File: src/rtl/vid_frame_writer.sv
`default_nettype none
// +--------------------------------------------------------------------------+
// | vid_frame_writer                                                         |
// | Crops a pixel stream to a window, packs PPW pixels per word and writes   |
// | each line over a pipelined Wishbone master at base + line*stride.        |
// | Rev 1.0                                                                  |
// +--------------------------------------------------------------------------+
module vid_frame_writer #(
  parameter int DW     = 32,
  parameter int PW     = 32,
  parameter int AW     = 30,
  parameter int LGFIFO = 5,
  parameter int LGDIM  = 12
) (
  input  logic              i_clk,
  input  logic              i_reset,
  input  logic              i_en,
  input  logic              i_continuous,
  input  logic [AW-1:0]     i_base,
  input  logic [AW-1:0]     i_stride,
  input  logic [LGDIM-1:0]  i_first_x,
  input  logic [LGDIM-1:0]  i_first_y,
  input  logic [LGDIM-1:0]  i_xcount,
  input  logic [LGDIM-1:0]  i_ycount,
  input  logic              i_pix_valid,
  input  logic [PW-1:0]     i_pix_data,
  input  logic              i_pix_eol,
  input  logic              i_pix_eof,
  output logic              o_wb_cyc,
  output logic              o_wb_stb,
  output logic              o_wb_we,
  output logic [AW-1:0]     o_wb_addr,
  output logic [DW-1:0]     o_wb_data,
  output logic [DW/8-1:0]   o_wb_sel,
  input  logic              i_wb_ack,
  input  logic              i_wb_stall,
  input  logic              i_wb_err,
  output logic              o_busy,
  output logic              o_frame_done,
  output logic              o_overflow,
  output logic              o_err
);

  localparam int c_PPW   = DW / PW;
  localparam int c_SW    = DW / 8;
  localparam int c_PB    = PW / 8;
  localparam int c_SLW   = (c_PPW > 1) ? $clog2(c_PPW) : 1;
  localparam int c_DEPTH = 1 << LGFIFO;
  localparam int c_FW    = AW + c_SW + DW;
  localparam logic [LGFIFO:0] c_FULL    = {1'b1, {LGFIFO{1'b0}}};
  localparam logic [LGFIFO:0] c_OUT_ONE = (LGFIFO+1)'(1);
  localparam logic [LGDIM:0]  c_X_ONE   = (LGDIM+1)'(1);

  typedef enum logic [1:0] {
    S_IDLE   = 2'd0,
    S_SYNC   = 2'd1,
    S_ACTIVE = 2'd2,
    S_DRAIN  = 2'd3
  } state_t;

  state_t            r_state;
  logic              r_en_d, r_frame_done, r_overflow, r_err;
  logic [LGDIM-1:0]  r_x, r_y;
  logic [LGDIM-1:0]  r_fx, r_fy, r_xc, r_yc;
  logic [AW-1:0]     r_stride, r_line_addr, r_widx;
  logic [c_SLW-1:0]  r_slot;
  logic [DW-1:0]     r_word;
  logic [c_SW-1:0]   r_sel;
  logic [LGFIFO:0]   r_wp, r_rp, r_outst;
  logic [c_FW-1:0]   r_mem [c_DEPTH];

  logic [DW-1:0]     w_word;
  logic [c_SW-1:0]   w_sel;
  logic [LGDIM:0]    w_x1, w_y1, w_xend, w_yend;
  logic              w_in_win, w_last, w_cap, w_push_req, w_push, w_pop, w_ack;
  logic              w_empty, w_full, w_stb, w_cyc, w_err, w_drained, w_latch;
  logic [AW-1:0]     w_push_addr;
  logic [c_FW-1:0]   w_head;

  // Window bounds are compared one bit wider so first+count never wraps.
  assign w_x1   = {1'b0, r_x};
  assign w_y1   = {1'b0, r_y};
  assign w_xend = {1'b0, r_fx} + {1'b0, r_xc};
  assign w_yend = {1'b0, r_fy} + {1'b0, r_yc};
  assign w_in_win = (w_x1 >= {1'b0, r_fx}) && ((r_xc == '0) || (w_x1 < w_xend)) &&
                    (w_y1 >= {1'b0, r_fy}) && ((r_yc == '0) || (w_y1 < w_yend));
  assign w_last = i_pix_eol || ((r_xc != '0) && ((w_x1 + c_X_ONE) == w_xend));

  assign w_empty   = (r_wp == r_rp);
  assign w_full    = ((r_wp - r_rp) == c_FULL);
  assign w_stb     = !w_empty && !i_reset;
  assign w_cyc     = (!w_empty || (r_outst != '0)) && !i_reset;
  assign w_err     = i_wb_err && w_cyc;
  assign w_pop     = w_stb && !i_wb_stall;
  assign w_ack     = i_wb_ack && (r_outst != '0);
  assign w_drained = w_empty && (r_outst == '0);

  assign w_cap       = (r_state == S_ACTIVE) && i_pix_valid && w_in_win && !w_err;
  assign w_push_req  = w_cap && ((r_slot == c_SLW'(c_PPW-1)) || w_last);
  assign w_push      = w_push_req && !w_full;
  assign w_push_addr = r_line_addr + r_widx;
  assign w_latch     = ((r_state == S_SYNC) && i_en && i_pix_valid && i_pix_eof) ||
                       ((r_state == S_DRAIN) && !w_err && w_drained && i_continuous && i_en);

  // First window pixel of a word lands in the most significant slot.
  always_comb begin
    w_word = r_word;
    w_sel  = r_sel;
    for (int k = 0; k < c_PPW; k++) begin
      if (r_slot == c_SLW'(k)) begin
        w_word[DW-1-k*PW -: PW]     = i_pix_data;
        w_sel[c_SW-1-k*c_PB -: c_PB] = '1;
      end
    end
  end

  always_ff @(posedge i_clk) begin
    if (w_push) r_mem[r_wp[LGFIFO-1:0]] <= {w_push_addr, w_sel, w_word};
  end

  assign w_head    = r_mem[r_rp[LGFIFO-1:0]];
  assign o_wb_cyc  = w_cyc;
  assign o_wb_stb  = w_stb;
  assign o_wb_we   = 1'b1;
  assign o_wb_addr = w_stb ? w_head[c_FW-1 -: AW] : '0;
  assign o_wb_sel  = w_stb ? w_head[DW+c_SW-1 -: c_SW] : '0;
  assign o_wb_data = w_stb ? w_head[DW-1:0] : '0;

  always_ff @(posedge i_clk) begin
    if (i_reset) begin
      r_wp    <= '0;
      r_rp    <= '0;
      r_outst <= '0;
    end else if (w_err) begin
      r_rp    <= r_wp;
      r_outst <= '0;
    end else begin
      if (w_push) r_wp <= r_wp + c_OUT_ONE;
      if (w_pop)  r_rp <= r_rp + c_OUT_ONE;
      case ({w_pop, w_ack})
        2'b10:   r_outst <= r_outst + c_OUT_ONE;
        2'b01:   r_outst <= r_outst - c_OUT_ONE;
        default: r_outst <= r_outst;
      endcase
    end
  end

  // Stream position runs continuously so capture can start at any frame boundary.
  always_ff @(posedge i_clk) begin
    if (i_reset) begin
      r_x <= '0;
      r_y <= '0;
    end else if (i_pix_valid) begin
      if (i_pix_eol) begin
        r_x <= '0;
        r_y <= i_pix_eof ? '0 : r_y + LGDIM'(1);
      end else begin
        r_x <= r_x + LGDIM'(1);
      end
    end
  end

  always_ff @(posedge i_clk) begin
    if (i_reset) begin
      r_state      <= S_IDLE;
      r_en_d       <= 1'b0;
      r_frame_done <= 1'b0;
      r_overflow   <= 1'b0;
      r_err        <= 1'b0;
      r_fx         <= '0;
      r_fy         <= '0;
      r_xc         <= '0;
      r_yc         <= '0;
      r_stride     <= '0;
      r_line_addr  <= '0;
      r_widx       <= '0;
      r_slot       <= '0;
      r_word       <= '0;
      r_sel        <= '0;
    end else begin
      r_en_d       <= i_en;
      r_frame_done <= 1'b0;
      if (i_en && !r_en_d) begin
        r_overflow <= 1'b0;
        r_err      <= 1'b0;
      end
      if (w_push_req && w_full) r_overflow <= 1'b1;
      if (w_err)                r_err      <= 1'b1;

      if (w_latch) begin
        r_fx        <= i_first_x;
        r_fy        <= i_first_y;
        r_xc        <= i_xcount;
        r_yc        <= i_ycount;
        r_stride    <= i_stride;
        r_line_addr <= i_base;
        r_widx      <= '0;
        r_slot      <= '0;
        r_word      <= '0;
        r_sel       <= '0;
      end else if (w_cap) begin
        if (w_push_req) begin
          r_slot <= '0;
          r_word <= '0;
          r_sel  <= '0;
          if (w_last) begin
            r_widx      <= '0;
            r_line_addr <= r_line_addr + r_stride;
          end else begin
            r_widx <= r_widx + AW'(1);
          end
        end else begin
          r_slot <= r_slot + c_SLW'(1);
          r_word <= w_word;
          r_sel  <= w_sel;
        end
      end

      case (r_state)
        S_IDLE: if (i_en) r_state <= S_SYNC;
        S_SYNC: begin
          if (!i_en)        r_state <= S_IDLE;
          else if (w_latch) r_state <= S_ACTIVE;
        end
        S_ACTIVE: begin
          if (w_err)                           r_state <= i_en ? S_SYNC : S_IDLE;
          else if (i_pix_valid && i_pix_eof)   r_state <= S_DRAIN;
        end
        S_DRAIN: begin
          if (w_err) begin
            r_state <= i_en ? S_SYNC : S_IDLE;
          end else if (w_drained) begin
            r_frame_done <= 1'b1;
            r_state      <= w_latch ? S_ACTIVE : S_IDLE;
          end
        end
        default: r_state <= S_IDLE;
      endcase
    end
  end

  assign o_busy       = (r_state != S_IDLE);
  assign o_frame_done = r_frame_done;
  assign o_overflow   = r_overflow;
  assign o_err        = r_err;

endmodule
`default_nettype wire

File: config.mk
export PLATFORM = asap7
export DESIGN_NAME = vid_frame_writer
export DESIGN_NICKNAME = d
export VERILOG_FILES = /design/src/rtl/vid_frame_writer.sv
export SDC_FILE = /design/constraint.sdc
export NUM_CORES = 2
export LEC_CHECK = 0
export BUFFER_PORTS_ARGS = -buffer_cell BUFx2_ASAP7_75t_R
export CAP_MARGIN = 20
export CORE_MARGIN = 1
export CORE_UTILIZATION = 55
export CORNER = TC
export CTS_CLUSTER_SIZE = 20
export DETAILED_ROUTE_END_ITERATION = 10
export PLACE_DENSITY = 0.76
export SLEW_MARGIN = 20
export SYNTH_ARGS = -nofsm -noshare
export SYNTH_HDL_FRONTEND = slang
export SYNTH_SLANG_ARGS = --single-unit
File: constraint.sdc
# times in ps, capacitances in fF
create_clock -name i_clk -period 680 [get_ports i_clk]
set_clock_uncertainty 5 [all_clocks]
set_input_delay 34 -clock i_clk [delete_from_list [all_inputs] [get_ports i_clk]]
set_output_delay 34 -clock i_clk [all_outputs]
set_load 2 [all_outputs]
==> results.sh <==
export IMPL_crit_type="reg -> reg"
export IMPL_crit_path_end="r_mem[30][46]"
export IMPL_synth_xor_area_frac=0.0209
export IMPL_grt_start_max_net_pins=142
export IMPL_final_cell_mix="2334 x DFFHQNx1, 1748 x NAND2x1, 1468 x OA21x2"
export IMPL_synth_compound_area_frac=0.278
export IMPL_failed_checks="max-slew violations, negative setup slack"
export IMPL_ff2ff_setup_slack_ps=-33
export IMPL_drt_first_pass_iters=5
export IMPL_io_buffers=221
export IMPL_boundaryPins=223
export IMPL_fin_area_sq_mm=0.00186
export IMPL_synth_area_leader_cell="DFFHQNx1"
export IMPL_netlist_area_leader_share=0.398
export IMPL_leakagePower_nw=2190
export IMPL_wl_per_cell_um=3.42
export IMPL_timing_final_crit_period_ps=713
export IMPL_crit_fanout=46
export IMPL_arrival_ps=819
export IMPL_clkSlewWorstSetupHoldPaths_ps=18
export IMPL_cp_slowest_stage_delay_ps=58
export IMPL_drive_above_1_share=0.367
export IMPL_period_share=1.05
export IMPL_cp_required_ps=786
export IMPL_die_area_sq_mm=0.00335
export IMPL_layout_setup_ws_ps=-32.9
export IMPL_die_x_um=57.8
export IMPL_dp_hpwl_um=29800
export IMPL_design_core_area_sq_mm=0.00310
export IMPL_ys_ff_latch=2340
export IMPL_synth_comb_area_leader="compound AO/OA/AOI/OAI gates"
export IMPL_htree_levels=4
export IMPL_r2r_start="r_yc[0]"
export IMPL_hold_viol=0
export IMPL_cp_common_cell="BUFx6f"
export IMPL_regArea_sq_um=683
export IMPL_ys_seq_area_frac=0.398
export IMPL_final_common_cell="DFFHQNx1"
export IMPL_antenna_left=0
export IMPL_crit_chain="OR2x2 -> FAx1 -> INVx1 -> FAx1 -> BUFx3 -> XNOR2x2 -> XNOR2x2 -> AO221x1 -> AO221x1 -> AO32x1 -> AOI22x1 -> OA211x2 -> OA22x2 -> OR4x2 -> BUFx6f -> BUFx6f -> BUFx6f -> OR3x1 -> OA21x2"
export IMPL_startpoint_type="flip-flop"
export IMPL_cts_root_buf="BUFx16f"
export IMPL_postSynthCellCount=13500
export IMPL_synth_ff_type="DFFHQNx1"
export IMPL_startpoint="r_yc[0]"
export IMPL_fin_util=0.601
export IMPL_start_util=0.553
export IMPL_outcome="finished, violations left"
export IMPL_worstRegToRegCells=19
export IMPL_fp_row_count=206
export IMPL_cts_buffers=140
export IMPL_netlist_area_sq_mm=0.00172
export IMPL_detailed_place_area_sq_mm=0.00171
export IMPL_synthSimpleGateAreaFrac=0.224
export IMPL_wirelength_um=49400
export IMPL_drcViolationCount=0
export IMPL_cts_buffer_depth=4
export IMPL_drtIter0Drc=3093
export IMPL_synth_area_top_cells="DFFHQNx1 40%, NAND2x1 9.2%, OA21x2 8.7%"
export IMPL_tritoncts="built"
export IMPL_crit_cells=19
export IMPL_via_per_inst=8.99
export IMPL_multi_input_area_sq_um=914
export IMPL_path_delay_family="compound AO/OA/AOI/OAI gates"
export IMPL_worstMarginPinSlew_ps=366
export IMPL_slew_headroom=-0.144
export IMPL_r2r_end="r_mem[30][46]"
export IMPL_synth_avg_cell_area_sq_um=0.127
export IMPL_die_y_um=57.8
export IMPL_place_congestion=0.607
export IMPL_n_fill_cell=14600
export IMPL_crit_buf_inv=5
export IMPL_yosys_cell_types_count=43
export IMPL_worstSkewPairLatency_ps=124
export IMPL_hold_ws_ps=17.6
export IMPL_grt_pass1_wl_um=68400
export IMPL_yosys_warnings=1
export IMPL_grt_pass1_vias=113000
export IMPL_synth_fa_ha_area_frac=0.00677
export IMPL_final_nets=13900
export IMPL_drv_slew=128
export IMPL_hold_class="in -> reg"
export IMPL_area_growth_pct=8.63
export IMPL_slowest_stage="OR4x2"
export IMPL_endpoint_kind="flip-flop"
export IMPL_grt_usage=0.164
export IMPL_drv_cap=0
export IMPL_syn_nets=13600
export IMPL_setup_viol=1502
export IMPL_ys_async_sr_fraction=0
export IMPL_irDropWorstVdd_mv=3.06
export IMPL_fmax_mhz=1400
export IMPL_powerDensity_mw_per_mm2=5200
export IMPL_grt_ovfl_total=0
export IMPL_grt_setup_unrepaired="yes"
export IMPL_vias=130000
export IMPL_n_antenna_cell=0
export IMPL_clock_sinks=2340
[report_power, final]
part           leakage, nW  total, mW  switching [mW]  internal [mW]
Sequential             499       4.41           0.117           4.29
Combinational         1580       1.69           0.858          0.828
Clock                  106       3.60            1.45           2.14
[worst min path at each step]
stage                      endpoint  cells after the start  slack [ps]           start
finish              r_line_addr[11]                      8          18      i_base[11]
global route          r_mem[30][20]                      6          14  i_pix_data[20]
CTS                         r_xc[7]                      7        0.04     i_xcount[7]
detailed placement     r_mem[8][39]                      1          47    r_mem[8][39]
global placement      r_mem[12][17]                      1          47   r_mem[12][17]
floorplan                    r_en_d                      1          35            i_en
[logic make-up after synthesis]
kind of cell	after synthesis
flops	2340
xor+xnor	224
compound gates	4569
other cells	1
simple gates	4368
fa+ha+maj	84
buf+inv	1896
[area by class of cell]
class / count / area share
tap: 620 / 0.00970
multi-input combinational: 9245 / 0.490
clock buffer: 169 / 0.0346
timing repair buffer: 1494 / 0.0850
clock inverter: 7 / 0.000696
tie: 1 / 0.0000235
sequential: 2340 / 0.366
inverter: 564 / 0.0133
[per-layer routing]
| layer | track usage | routed length [um] | share of wire |
|---|---|---|---|
| M6 | 0.000772 | 75 | 0.0015 |
| M4 | 0.0563 | 8170 | 0.17 |
| M7 | 0.000920 | 37 | 0.00075 |
| M5 | 0.0306 | 1590 | 0.032 |
| M3 | 0.340 | 23900 | 0.48 |
| M2 | 0.368 | 15600 | 0.32 |
[state kept, by name (all words and copies together), names as in the netlist, 2 cells and up, named ones only]
name,count
r_fx,12
r_fy,12
r_line_addr,30
r_mem,2112
r_outst,6
r_rp,6
r_sel,4
r_state,2
r_stride,30
r_widx,30
r_word,32
r_wp,6
r_x,12
r_xc,12
r_y,12
r_yc,12
[stage by stage]
| stage | setup WS, ps | instances | power, mW | setup TNS (ps) |
|---|---|---|---|---|
| after floorplan | 33.4 | 13500 | 5.80 | 0 |
| after global placement | -15.5 | 13500 | 6.02 | -273 |
| after detailed placement | -7.29 | 13500 | 6.03 | -78.0 |
| after CTS | -6.30 | 14300 | 9.55 | -17.6 |
| after global routing | -35.7 | 14400 | 9.83 | -29551 |
| final | -32.9 | 14400 | 9.69 | -15469 |
[Yosys cell counts, drive strengths merged (8+ instances only)]
master,count
OA22,13
OA21,1468
AOI21,928
AO221,12
INV,564
AOI211,22
AND4,24
AO21,1371
OR5,29
OA31,10
OR4,28
AOI22,8
AO22,8
XOR2,96
OAI21,107
BUF,1332
NAND2,1805
OA211,574
OAI22,12
FA,8
OR2,101
AND2,831
XNOR2,128
AO32,13
AND3,1023
NOR2,107
MAJ,76
OR3,403
DFFHQN,2340
[timing repair]
action                                  4_1_cts  5_1_grt
pin swaps                                     1       70
endpoints found under the setup margin       42     1774
resized for setup                            11      322
hold buffers                                617        0
setup buffers                                 1       94
cloned                                        1       79
hold endpoints to repair                    567        0
[worst reg2reg max path, stage delays in order (launching register included)]
cell,delay (ps)
DFFHQNx1,54
OR2x2,31
FAx1,33
INVx1,24
FAx1,33
BUFx3,27
XNOR2x2,37
XNOR2x2,32
AO221x1,26
AO221x1,29
AO32x1,29
AOI22x1,14
OA211x2,42
OA22x2,39
OR4x2,63
BUFx6f,24
BUFx6f,18
BUFx6f,26
OR3x1,99
OA21x2,19
(Power assumes the default switching activity.)
